[config.mk]
export PLATFORM = ihp-sg13g2
export DESIGN_NAME = nes_apu_pulse_bank_flat
export DESIGN_NICKNAME = d
export VERILOG_FILES = /design/src/rtl/nes_apu_pulse_bank_if.sv /design/src/rtl/nes_apu_pulse_bank.sv /design/src/flat_wrapper.sv
export SDC_FILE = /design/constraint.sdc
export NUM_CORES = 1
export LEC_CHECK = 0
export BUFFER_PORTS_ARGS = -buffer_cell sg13g2_buf_2
export CORE_ASPECT_RATIO = 0.9
export CORE_MARGIN = 20
export CORE_UTILIZATION = 50
export CTS_CLUSTER_SIZE = 8
export DETAILED_ROUTE_END_ITERATION = 10
export GPL_TIMING_DRIVEN = 1
export PLACE_DENSITY = 0.69
export SLEW_MARGIN = 5
export SYNTH_ARGS = -nofsm -noshare
export SYNTH_HDL_FRONTEND = slang
export SYNTH_SLANG_ARGS = --single-unit
[constraint.sdc]
create_clock -name clk -period 1.6 [get_ports clk]
set_input_delay 0 -clock clk [delete_from_list [all_inputs] [get_ports clk]]
set_output_delay 0 -clock clk [all_outputs]
set_load 0.03 [all_outputs]
[src/rtl/nes_apu_pulse_bank_if.sv]
// Register write port of the pulse bank: one write strobe with address and data.
// The pin decoder drives the master side and the APU bank samples the slave side.
interface nes_apu_pulse_bank_if #(
   parameter int ADDR_W = 4
) ();
   logic              wr_en;
   logic [ADDR_W-1:0] wr_addr;
   logic [7:0]        wr_data;

   modport master (output wr_en, output wr_addr, output wr_data);
   modport slave  (input  wr_en, input  wr_addr, input  wr_data);
endinterface

[src/rtl/nes_apu_pulse_bank.sv]
// Bank of NUM_CH NES-style pulse channels. The channels share one register write port,
// one timer-tick divider and one frame (length-counter) divider. Their outputs feed a
// saturating mixer.
// The optional delta-sigma 1-bit output is built only when NES_APU_PWM_EN is defined.
// Without that macro, pwm_o is tied low.
module nes_apu_pulse_bank #(
   parameter int NUM_CH    = 2,
   parameter int CLK_DIV   = 2,
   parameter int FRAME_DIV = 16,
   parameter int OUT_W     = 5,
   parameter int ADDR_W    = 4
) (
   input  logic                clk,
   input  logic                rst,
   nes_apu_pulse_bank_if.slave wr_if,
   output logic [NUM_CH-1:0]   status_o,
   output logic [OUT_W-1:0]    mix_o,
   output logic                pwm_o
);
   localparam int CDIV_W = (CLK_DIV > 1) ? $clog2(CLK_DIV) : 1;
   localparam int FDIV_W = $clog2(FRAME_DIV);
   localparam int CH_W   = ADDR_W - 2;
   // The sum of up to four 4-bit channel outputs fits in 6 bits; keep a margin above OUT_W.
   localparam int SUM_W  = (OUT_W > 6) ? OUT_W + 1 : 7;

   logic [CDIV_W-1:0] cdiv_q;
   logic [FDIV_W-1:0] fdiv_q;
   logic              timer_tick;
   logic              frame_tick;

   assign timer_tick = (cdiv_q == CDIV_W'(CLK_DIV - 1));
   assign frame_tick = (fdiv_q == FDIV_W'(FRAME_DIV - 1));

   // Free-running tick dividers, restarted only by reset
   always_ff @(posedge clk) begin
      if (rst) begin
         cdiv_q <= '0;
         fdiv_q <= '0;
      end else begin
         cdiv_q <= timer_tick ? '0 : cdiv_q + CDIV_W'(1);
         fdiv_q <= frame_tick ? '0 : fdiv_q + FDIV_W'(1);
      end
   end

   // Address decode: upper bits select the channel, low two bits the register.
   // The first address past the last channel is the shared STATUS register.
   logic [CH_W-1:0] wr_ch;
   logic [1:0]      wr_reg;
   logic            status_wr;

   assign wr_ch     = wr_if.wr_addr[ADDR_W-1:2];
   assign wr_reg    = wr_if.wr_addr[1:0];
   assign status_wr = wr_if.wr_en && (wr_if.wr_addr == ADDR_W'(NUM_CH * 4));

   logic [3:0] ch_out [NUM_CH];

   genvar gi;
   generate
      for (gi = 0; gi < NUM_CH; gi++) begin : g_ch
         logic [1:0]  duty_q;
         logic        halt_q;
         logic [3:0]  vol_q;
         logic [10:0] period_q;
         logic [10:0] timer_q;
         logic [2:0]  step_q;
         logic [7:0]  length_q;
         logic        en_q;
         logic        sel;
         logic [7:0]  pat;
         logic        pat_bit;

         assign sel = wr_if.wr_en && (wr_ch == CH_W'(gi));

         // Channel state. Register writes come after the tick updates, so a write
         // overrides a timer step or a length decrement that falls on the same edge.
         always_ff @(posedge clk) begin
            if (rst) begin
               duty_q   <= '0;
               halt_q   <= 1'b0;
               vol_q    <= '0;
               period_q <= '0;
               timer_q  <= '0;
               step_q   <= '0;
               length_q <= '0;
               en_q     <= 1'b0;
            end else begin
               if (timer_tick) begin
                  if (timer_q == '0) begin
                     timer_q <= period_q;
                     step_q  <= step_q + 3'd1;
                  end else begin
                     timer_q <= timer_q - 11'd1;
                  end
               end
               if (frame_tick && !halt_q && (length_q != '0)) begin
                  length_q <= length_q - 8'd1;
               end
               if (sel) begin
                  case (wr_reg)
                     2'd0: begin
                        duty_q <= wr_if.wr_data[7:6];
                        halt_q <= wr_if.wr_data[5];
                        vol_q  <= wr_if.wr_data[3:0];
                     end
                     2'd2: period_q[7:0] <= wr_if.wr_data;
                     2'd3: begin
                        // The timer keeps its current count; only the step restarts.
                        period_q[10:8] <= wr_if.wr_data[2:0];
                        if (en_q) begin
                           length_q <= {3'b000, wr_if.wr_data[7:3]};
                           step_q   <= '0;
                        end
                     end
                     default: ;
                  endcase
               end
               if (status_wr) begin
                  en_q <= wr_if.wr_data[gi];
                  if (!wr_if.wr_data[gi]) begin
                     length_q <= '0;
                  end
               end
            end
         end

         // Duty waveform lookup
         always_comb begin
            case (duty_q)
               2'd0:    pat = 8'b01000000;
               2'd1:    pat = 8'b01100000;
               2'd2:    pat = 8'b01111000;
               default: pat = 8'b10011111;
            endcase
         end

         // Periods below 8 would produce ultrasonic output, so those channels are muted.
         assign pat_bit      = pat[3'd7 - step_q];
         assign ch_out[gi]   = (pat_bit && en_q && (length_q != '0) && (period_q >= 11'd8))
                               ? vol_q : 4'd0;
         assign status_o[gi] = (length_q != '0);
      end
   endgenerate

   logic [SUM_W-1:0] sum;
   logic [OUT_W-1:0] mix_d;
   logic [OUT_W-1:0] mix_q;

   // Add the channel outputs and clamp the sum to the output range
   always_comb begin
      sum = '0;
      for (int i = 0; i < NUM_CH; i++) begin
         sum = sum + SUM_W'(ch_out[i]);
      end
      mix_d = (sum > SUM_W'((1 << OUT_W) - 1)) ? {OUT_W{1'b1}} : sum[OUT_W-1:0];
   end

   // Registered mixer output
   always_ff @(posedge clk) begin
      if (rst) begin
         mix_q <= '0;
      end else begin
         mix_q <= mix_d;
      end
   end

   assign mix_o = mix_q;

`ifdef NES_APU_PWM_EN
   logic [OUT_W:0] acc_q;
   logic [OUT_W:0] acc_d;
   logic           pwm_q;

   assign acc_d = {1'b0, acc_q[OUT_W-1:0]} + {1'b0, mix_q};

   // First-order delta-sigma: the carry out of the phase accumulator is the pulse stream
   always_ff @(posedge clk) begin
      if (rst) begin
         acc_q <= '0;
         pwm_q <= 1'b0;
      end else begin
         acc_q <= acc_d;
         pwm_q <= acc_d[OUT_W];
      end
   end

   assign pwm_o = pwm_q;
`else
   assign pwm_o = 1'b0;
`endif

endmodule
[src/flat_wrapper.sv]
// flat-port wrapper written by rule: the top's interface ports become plain ports
module nes_apu_pulse_bank_flat 
#(
   parameter int NUM_CH    = 2,
   parameter int CLK_DIV   = 2,
   parameter int FRAME_DIV = 16,
   parameter int OUT_W     = 5,
   parameter int ADDR_W    = 4
)
  (clk, rst, status_o, mix_o, pwm_o, wr_if_wr_en, wr_if_wr_addr, wr_if_wr_data);
  nes_apu_pulse_bank_if #(.ADDR_W(ADDR_W)) wr_if_i ();
  input  logic clk;
  input  logic rst;
  output logic [NUM_CH-1:0] status_o;
  output logic [OUT_W-1:0] mix_o;
  output logic pwm_o;
  input wire logic [$bits(wr_if_i.wr_en)-1:0] wr_if_wr_en;
  input wire logic [$bits(wr_if_i.wr_addr)-1:0] wr_if_wr_addr;
  input wire logic [$bits(wr_if_i.wr_data)-1:0] wr_if_wr_data;
  assign wr_if_i.wr_en = wr_if_wr_en;
  assign wr_if_i.wr_addr = wr_if_wr_addr;
  assign wr_if_i.wr_data = wr_if_wr_data;
  nes_apu_pulse_bank #(.NUM_CH(NUM_CH), .CLK_DIV(CLK_DIV), .FRAME_DIV(FRAME_DIV), .OUT_W(OUT_W), .ADDR_W(ADDR_W)) u_core (.clk(clk), .rst(rst), .wr_if(wr_if_i), .status_o(status_o), .mix_o(mix_o), .pwm_o(pwm_o));
endmodule
==> flow_summary.toml, run 1 <==
[timing]
worstMarginPinSlew_ns = 0.371
min_period_over_period_pct = 82.5
worst_slack_ns = 0.280
max_slew_margin_pct = 85.2
fmax_mhz = 757
period_needed_ns = 1.32
drv_fanout = 1
fin_skew_ns = 0.00678
slew_violations = 0
setup_viol = 0
rsz0062_at_grt = "false"
finalHoldViolCount = 0
timing.setup.tns_ns = 0

[synthesis]
synth_mux_area_share_pct = 0.612
synth_simple_gate_area_share_pct = 27.1
synth_compound_area_share_pct = 11.6
syn_inst = 561
yosysWarnings = 1
yosysSeqAreaShare_pct = 50.7
syn_area_um2 = 8890
ys_types = 36
synth_xor_area_share_pct = 4.24
synth_comb_area_leader = "simple AND/OR/NAND/NOR gates"
avgSynthCellArea_um2 = 15.9
synth-seq-cells = 92

[placement]
io_buffer_count = 21
pre_cts_ws_ns = 0.269
gp_congestion = 0.501
hpwl_um = 11300

[critical_path]
max_stage_delay_ns = 0.34
timing.critical_path.mode_cell = "a221oi_1"
r2r_end = "u_core.mix_o[2]$_SDFF_PP0_"
crit_arrival_ns = 1.50
crit_fanout = 7
path_cells = "nor2_1 -> xor2_1 -> a221oi_1 -> buf_1 -> inv_1 -> a221oi_1 -> o21ai_1"
r2r_start = "u_core.g_ch[1].step_q[0]$_SDFF_PP0_"
worstRegToRegCells = 7
reg2reg_slack_ns = 0.28
worst_setup_path_end_kind = "flop"
slowest_stage = "a221oi_1"
critPathKind = "reg -> reg"
startpoint_type = "flop"
crit_required_ns = 1.78

[die]
core_area_um2 = 17000
die_x_um = 181
die_h_um = 167
num_tap_cells = 0
dieArea_um2 = 30100
ios = 23
rows = 32
start_util_pct = 52.5

[clock_network]
cts_made_buffers = 17
clk_pin_slew_ns = 0.03
cts.sinks = 92
clk_path_buf_depth = 2
htreeDepth = 4
root_buffer = "buf_8"
cts_tree = "built"
clk_latency_ns = 0.30
post_cts_resized = 0

[pwr]
vdd_drop_max_mv = 12.2
p_leak_nw = 461
power.density_nw_per_um2 = 582

[finish]
finalNetCount = 702
layout_common_cells = "dfrbpq_1, tiehi, nand2_1"
drive_above_1_share_pct = 8.71
num_antenna_cells = 0
synthToLayoutAreaGrowth_pct = 17.9

[detailed_routing]
drc_errors = 0
dr.pass1.iters = 4
wl_metal3_um = 6600
dr_wl_metal4_um = 242
wl_per_cell_um = 21.8
wirelength_um = 15000
via_per_inst = 5.71
drtIter0Drc = 160
vias = 3932
wirelength_metal2_um = 8180
final_antenna_net_count = 0

[global_route]
antenna_found_initial = 0
grt_pass1_vias = 4007
grt_overflow = 0
grt_max_degree = 17
grt_pass1_wl_um = 24800
grt_usage_pct = 7.03

[hold_path]
min_from = "wr_if_wr_addr[3]"
hp-class = "in -> reg"
hold_depth = 5
worstHoldEndpoint = "u_core.g_ch[1].en_q$_SDFFE_PP0P_"

[status]
violations = "fanout limit"
status = "finished, violations left"

[flow_run]
cap_viol_max_count = 0
==> synth_stat cells (all sizes together) <==
library cell,number,share of area (%)
mux2,3,0.61
tiehi,1,0.082
dfrbpq,92,51
a221oi,8,1.3
or3,4,0.57
nor4,18,2.6
a21oi,56,5.7
a22oi,1,0.12
tielo,1,0.082
nand3,14,1.4
xnor2,11,1.8
nand2b,34,3.5
or4,1,0.16
and3,3,0.43
nor2b,9,0.96
or2,7,0.73
xor2,15,2.4
nor3,42,4.9
nor2,61,5.2
inv,26,1.6
buf,39,4.0
and2,1,0.10
a21o,4,0.57
o21ai,38,3.9
nand3b,7,1.0
nand2,61,5.1
nand4,4,0.49
==> flip-flops by register name, indices dropped and copies added, names as in the netlist, 4 cells and up <==
register,count
u_core.g_ch.period_q,22
u_core.g_ch.timer_q,22
u_core.g_ch.length_q,16
u_core.g_ch.vol_q,8
u_core.g_ch.step_q,6
u_core.mix_o,5
u_core.fdiv_q,4
u_core.g_ch.duty_q,4
==> repair_timing <==
action                    4_1_cts  5_1_grt
setup buffers                   0        0
hold buffers                    9        0
hold endpoints to repair       50        0
==> layer usage <==
metal	vias to the layer above	GRT usage, %	share of wire, %
Metal4	0	0	1.6
Metal5	-	0	0
Metal2	1751	17.7	54
Metal1	2118	-	-
Metal3	63	11.2	44
==> worst max-delay path by stage <==
stage	start	end	slack (ns)	cells past startpoint
after floorplan	u_core.g_ch[0].length_q[1]$_SDFF_PP0_	u_core.mix_o[1]$_SDFF_PP0_	0.41	7
after global placement	u_core.g_ch[1].step_q[0]$_SDFF_PP0_	u_core.mix_o[2]$_SDFF_PP0_	0.34	7
after detailed placement	u_core.g_ch[1].step_q[0]$_SDFF_PP0_	u_core.mix_o[2]$_SDFF_PP0_	0.27	7
after CTS	u_core.g_ch[1].step_q[0]$_SDFF_PP0_	u_core.mix_o[2]$_SDFF_PP0_	0.27	7
after global routing	u_core.g_ch[1].step_q[0]$_SDFF_PP0_	u_core.mix_o[2]$_SDFF_PP0_	0.12	7
final	u_core.g_ch[1].step_q[0]$_SDFF_PP0_	u_core.mix_o[2]$_SDFF_PP0_	0.28	7
==> area by class of cell <==
| cell class | instances | area, µm² |
|---|---|---|
| fill | 873 | 6460 |
| sequential | 92 | 4510 |
| multi-input combinational | 402 | 3870 |
| clock buffer | 17 | 749 |
| tie | 93 | 675 |
| timing repair buffer | 55 | 523 |
| inverter | 26 | 142 |
| clock inverter | 4 | 21.8 |
==> where the power goes <==
group / total [mW] / switching [mW] / internal (mW)
registers: 3.38 / 0.0873 / 3.29
clock network: 2.20 / 0.694 / 1.50
logic: 0.524 / 0.309 / 0.215
total: 6.10 / 1.09 / 5.01
==> worst max-delay path: cells and delay by family, from the launching register on <==
family | cells | cell delay [ns]
buf+inv | 2 | 0.22
flops | 1 | 0.25
xor+xnor | 1 | 0.10
simple gates | 1 | 0.07
compound gates | 3 | 0.56
==> stage by stage <==
step | area [µm²] | utilization [%] | total power [mW] | std cells | hold slack [ns]
final | 10500 | 61.9 | 6.10 | 689 | 0.0112
after global routing | 10500 | 61.9 | 6.31 | 689 | 0.0174
after CTS | 10500 | 61.9 | 6.14 | 689 | 0.0110
after detailed placement | 9570 | 56.5 | 3.91 | 659 | 0.202
after global placement | 9570 | 56.5 | 3.90 | 659 | 0.194
after floorplan | 9550 | - | 3.81 | 652 | 0.106
==> logic make-up (layout without fill, tap and decap cells) <==
family                    Yosys count  count (layout)
AOI/OAI and AO/OA                 107             107
xor gates and xnor gates           26              26
buffers and inverters              65             102
DFF                                92              92
muxes                               3               3
other                               2              93
and+or+nand+nor                   266             266
(Power assumes the default switching activity.)
==> run 2: changes to the inputs <==
Clock period 1.6 ns to 1.4 ns, I/O delays scaled along.
==> run 2 against run 1 <==
Net effect:
- critical endpoint is now u_core.g_ch[1].length_q[4]$_SDFF_PP0_
- maximum frequency increased by 3.4%
- sequential share of layout area is 0.52 points lower
- power is 15% higher
- the run still ends with fanout limit unresolved
- sequential power up 14%
- via count rose by 5.6%
- hold slack improved by 0.0020 ns
==> flow_summary.toml, run 2 (synthesis results as in run 1) <==
[status]
status = "finished, violations left"
violations = "fanout limit"

[critical_path]
worstRegToRegCells = 7
r2r_start = "u_core.fdiv_q[0]$_SDFF_PP0_"
crit_fanout = 5
worst_setup_path_end_kind = "flop"
max_stage_delay_ns = 0.23
critPathKind = "reg -> reg"
r2r_end = "u_core.g_ch[1].length_q[4]$_SDFF_PP0_"
startpoint = "u_core.fdiv_q[0]$_SDFF_PP0_"
startpoint_type = "flop"
path_cells = "nand4_1 -> buf_1 -> nor3_2 -> nand4_1 -> xnor2_1 -> nor2_1 -> nor3_1"
cp.depth = 7
slowest_stage = "dfrbpq_1"
crit_required_ns = 1.55
path_delay_family = "simple AND/OR/NAND/NOR gates"
crit_buf_inv = 1
timing.critical_path.mode_cell = "nand4_1"
reg2reg_slack_ns = 0.12
crit_arrival_ns = 1.43
critPathCapture = "u_core.g_ch[1].length_q[4]$_SDFF_PP0_"

[timing]
slew_violations = 0
worstMarginPinSlew_ns = 0.422
period_needed_ns = 1.28
whs_ns = 0.0132
worst_slack_ns = 0.123
min_period_over_period_pct = 91.2
setup_viol = 0
finalHoldViolCount = 0
rsz0062_at_grt = "true"
fmax_mhz = 783
drv_fanout = 1
fin_skew_ns = 0.00438
timing.setup.tns_ns = 0
max_slew_margin_pct = 83.2

[finish]
num_antenna_cells = 0
synthToLayoutAreaGrowth_pct = 19.4
multiInputGateArea_um2 = 3880
fillers = 854
drive_above_1_share_pct = 8.66
layout_common_cells = "dfrbpq_1, tiehi, nand2_1"
largestRegisters = "u_core.g_ch.period_q (22), u_core.g_ch.timer_q (22), u_core.g_ch.length_q (16)"
utilization_pct = 62.6
seq_area_um2 = 4510
finalNetCount = 717

[die]
rows = 32
start_util_pct = 52.5
num_tap_cells = 0
core_area_um2 = 17000
die_h_um = 167
dieArea_um2 = 30100
die_x_um = 181
ios = 23

[placement]
hpwl_um = 11500
gp_congestion = 0.500
pre_cts_ws_ns = 0.102
io_buffer_count = 21

[global_route]
grt_usage_pct = 7.11
grt_overflow = 0
grt_pass1_wl_um = 25200
antenna_found_initial = 0
grt_max_degree = 17
grt_pass1_vias = 4121

[detailed_routing]
final_antenna_net_count = 0
wirelength_um = 15600
dr.pass1.iters = 4
wl_per_cell_um = 22.2
drtIter0Drc = 170
drc_errors = 0
vias = 4152
via_per_inst = 5.90

[clock_network]
clk_pin_slew_ns = 0.03
htreeDepth = 4
root_buffer = "buf_8"
cts.sinks = 92
cts_made_buffers = 17
clk_latency_ns = 0.29
clk_path_buf_depth = 2
cts_tree = "built"

[hold_path]
hp-class = "in -> reg"
hold_depth = 5

[pwr]
total_power_mw = 7.02
vdd_drop_max_mv = 10.0
p_leak_nw = 455
power.density_nw_per_um2 = 661

[flow_run]
cap_viol_max_count = 0
## run 2: per-layer routing
metal,GRT usage [%],vias up,share of wire (%),routed length [µm]
Metal1,-,2163,-,-
Metal3,11.0,97,43,6690
Metal2,18.3,1892,54,8410
Metal4,0,0,3.2,501
Metal5,0,-,0,0
## run 2: repair_timing
action | in CTS | in global routing
resized for setup | 0 | 1
hold buffers | 10 | 0
setup buffers | 0 | 6
endpoints found under the hold margin | 49 | 0
setup endpoints to repair | 0 | 8
## run 2: final cells by class
cell class	instances	area share, %
multi-input combinational	402	36.6
clock inverter	4	0.205
sequential	92	42.4
timing repair buffer	70	6.03
clock buffer	17	7.06
inverter	26	1.33
tie	93	6.36
## run 2: worst min-delay path by stage
stage                     start  slack (ns)                                     to
6_report            wr_if_wr_en        0.01       u_core.g_ch[0].en_q$_SDFFE_PP0P_
5_1_grt        wr_if_wr_addr[0]        0.02     u_core.g_ch[1].halt_q$_SDFFE_PP0P_
3_5_place_dp                rst        0.21    u_core.g_ch[1].step_q[2]$_SDFF_PP0_
2_1_floorplan  wr_if_wr_data[6]        0.11  u_core.g_ch[0].duty_q[0]$_SDFFE_PP0P_
3_3_place_gp                rst        0.21    u_core.g_ch[1].step_q[2]$_SDFF_PP0_
4_1_cts             wr_if_wr_en       0.001       u_core.g_ch[0].en_q$_SDFFE_PP0P_
## run 2: tightest hold or removal path, cell delays in order
cell and delay [ns]:
buf_2 0.07, nand2_1 0.04, nor4_1 0.06, nor2_1 0.06
nor2_1 0.03
## run 2: through the flow
stage               cells  area, µm²
floorplan             652       9550
global placement      667       9630
detailed placement    667       9630
CTS                   698      10600
global route          704      10600
finish                704      10600
## run 2: power breakdown
part / total [mW] / internal (mW) / switching (mW)
clock: 2.52 / 1.72 / 0.798
combinational: 0.646 / 0.267 / 0.379
sequential: 3.86 / 3.76 / 0.0982
==> run 3: changes to the inputs <==
Settings changed: ABC_AREA from default to 1.
==> run 3 against run 2 <==
Net effect:
- the flow finishes with violations (fanout limit, setup timing)
- flip-flop and latch count stayed put
- critical path depth is 9 higher
- design area is 1.8% lower
- cell count is 7.4% higher
- synthesized cell count is 1.1% lower
- global-route usage hardly changed
- die area is 3.8% lower
- maximum frequency is 9.1% lower
- critical path type unchanged
- largest power group unchanged
==> flow_summary.toml, run 3 <==
[clock_network]
cts_made_buffers = 17
cts_tree = "built"
clk_pin_slew_ns = 0.03
clk_latency_ns = 0.33
root_buffer = "buf_4"
clk_path_buf_depth = 2
htreeDepth = 4
cts.sinks = 92

[status]
status = "finished, violations left"
violations = "fanout limit, setup timing"

[critical_path]
max_stage_delay_ns = 0.20
crit_buf_inv = 4
slowest_stage = "dfrbpq_2"
crit_required_ns = 1.62
path_delay_family = "simple AND/OR/NAND/NOR gates"
timing.critical_path.mode_cell = "nor2_2"
startpoint_type = "flop"
critPathKind = "reg -> reg"
path_cells = "nand2_2 -> inv_2 -> nand2_2 -> nor2_2 -> inv_2 -> nor2_2 -> nand3_1 -> nor2_2 -> nand2_2 -> nor2_2 -> nand2_2 -> nor2_2 -> inv_2 -> buf_2 -> nand2_1 -> a21oi_2"
crit_fanout = 3
worst_setup_path_end_kind = "flop"
crit_arrival_ns = 1.62

[global_route]
antenna_found_initial = 0
grt_max_degree = 17
grt_pass1_vias = 3852
grt_pass1_wl_um = 23600
grt_overflow = 0
grt_usage_pct = 7.06

[pwr]
total_power_mw = 5.88
vdd_drop_max_mv = 11.8
p_leak_nw = 402
p_switching_mw = 1.05
pwr-share-clk_pct = 25.7
combPwrFrac_pct = 9.7
power.density_nw_per_um2 = 564
internal_power_mw = 4.83
power_frac_seq_pct = 64.6
sw_frac_of_total_pct = 17.9

[finish]
fillers = 825
finalNetCount = 769
drive_above_1_share_pct = 15.7
layout_common_cells = "tiehi, inv_1, dfrbpq_1"
synthToLayoutAreaGrowth_pct = 23.3
multiInputGateArea_um2 = 3310
num_antenna_cells = 0
stdcell_area_um2 = 10400
final_common_cell = "tiehi"
seq_area_um2 = 4530
utilization_pct = 65.0
largestRegisters = "u_core.g_ch.period_q (22), u_core.g_ch.timer_q (22), u_core.g_ch.length_q (16)"

[synthesis]
synth_compound_area_share_pct = 15.5
synth_top_area_share_pct = 53.3
synth_comb_area_leader = "simple AND/OR/NAND/NOR gates"
yosysSeqAreaShare_pct = 53.3
synthTopCellsByArea = "dfrbpq_1, a21oi_1, o21ai_1"
ys_types = 32
yosysWarnings = 1
yosys.area.top_type = "dfrbpq_1"
avgSynthCellArea_um2 = 15.2
synth_most_common_cell = "dfrbpq_1"
synth_mux_area_share_pct = 0
synth_simple_gate_area_share_pct = 22.0
synth-seq-cells = 92
syn_inst = 555
synth_xor_area_share_pct = 0.343
synth_commonest_cells = "dfrbpq_1, inv_1, a21oi_1, o21ai_1, nand2_1"
syn_area_um2 = 8450
synthFlopType = "dfrbpq_1"

[timing]
worstMarginPinSlew_ns = 0.244
slew_violations = 0
fmax_mhz = 712
period_needed_ns = 1.40
finalHoldViolCount = 0
setup_viol = 1
max_slew_margin_pct = 90.3
timing.setup.tns_ns = -0.00369
fin_skew_ns = 0.00659
whs_ns = 0.0152
worst_slack_ns = -0.00369
min_period_over_period_pct = 100
rsz0062_at_grt = "true"
drv_fanout = 1

[die]
rows = 31
die_h_um = 163
dieArea_um2 = 28900
start_util_pct = 52.7
die_x_um = 177
core_area_um2 = 16000
ios = 23
num_tap_cells = 0

[detailed_routing]
dr.pass1.iters = 4
wirelength_um = 14900
wl_per_cell_um = 19.7
drc_errors = 0
vias = 3968
final_antenna_net_count = 0
via_per_inst = 5.25
drtIter0Drc = 195

[hold_path]
hp-class = "in -> reg"

[flow_run]
cap_viol_max_count = 0

[placement]
gp_congestion = 0.468
placed_cell_area_um2 = 9370
io_buffer_count = 21
hpwl_um = 11100
==> run 3: changes by cell type after synthesis, moves of 11 or more <==
cell,before,now
nand2b_1,34,10
o21ai_1,38,54
xor2_1,15,1
buf_2,12,0
inv_1,26,85
nor2_2,5,16
==> run 3: worst register-to-register path: cells and delay by family, from the launching register on <==
kind | cells | stage delay [ns]
AOI/OAI and AO/OA | 1 | 0.05
and+or+nand+nor | 11 | 0.84
buffers and inverters | 4 | 0.22
DFF | 1 | 0.20
==> run 3: worst paths after layout <==
check	depth (start not counted)	slack, ns	endpoint	startpoint
worst max-delay path	16	-0.004	u_core.g_ch[1].length_q[6]$_SDFF_PP0_	u_core.fdiv_q[0]$_SDFF_PP0_
worst min-delay path	4	0.02	u_core.g_ch[1].vol_q[2]$_SDFFE_PP0P_	wr_if_wr_addr[1]
worst max register to register	16	-0.004	u_core.g_ch[1].length_q[6]$_SDFF_PP0_	u_core.fdiv_q[0]$_SDFF_PP0_
worst min register to register	1	0.27	u_core.fdiv_q[0]$_SDFF_PP0_	u_core.fdiv_q[0]$_SDFF_PP0_
==> run 3: layout make-up <==
class                   instances  share of cell area (%)
flip-flops and latches         92                    43.4
multi-input cells             349                    31.7
repair buffers                111                    9.26
tie cells                      93                    6.48
inverters                      90                    5.14
clock buffers                  17                    3.76
clock inverters                 4                   0.209
==> run 3: power groups by stage <==
stage / logic, mW / registers, mW / clock network, mW
after detailed placement: 0.482 / 3.83 / 0
after global placement: 0.465 / 3.82 / 0
after CTS: 0.512 / 3.79 / 1.54
final: 0.570 / 3.80 / 1.51
after floorplan: 0.366 / 3.81 / 0
after global routing: 0.644 / 3.81 / 1.64
==> run 3: routing by layer <==
| metal | wire length, µm | track usage (%) | up-vias |
|---|---|---|---|
| Metal5 | 3 | 0 | - |
| Metal2 | 8440 | 18.8 | 1681 |
| Metal4 | 580 | 0.0954 | 2 |
| Metal1 | - | - | 2191 |
| Metal3 | 5860 | 10.4 | 94 |
==> run 3: cell families (layout without fill, tap and decap cells) <==
group | Yosys count | after routing
buf+inv | 112 | 222
compound gates | 135 | 135
xor+xnor | 2 | 2
other cells | 2 | 93
simple gates | 212 | 212
flops | 92 | 92
==> run 3: repair_timing <==
action	CTS	global route
hold buffers	12	1
hold endpoints to repair	52	1
pin swaps	2	26
gates resized for setup	8	30
setup endpoints to repair	7	18
setup buffers	3	38
==> run 3: through the flow <==
stage	instances	worst slack, ns
2_1_floorplan	646	0.113
3_3_place_gp	681	0.0235
3_5_place_dp	681	-0.0807
4_1_cts	717	0.00380
5_1_grt	756	-0.167
6_report	756	-0.00369
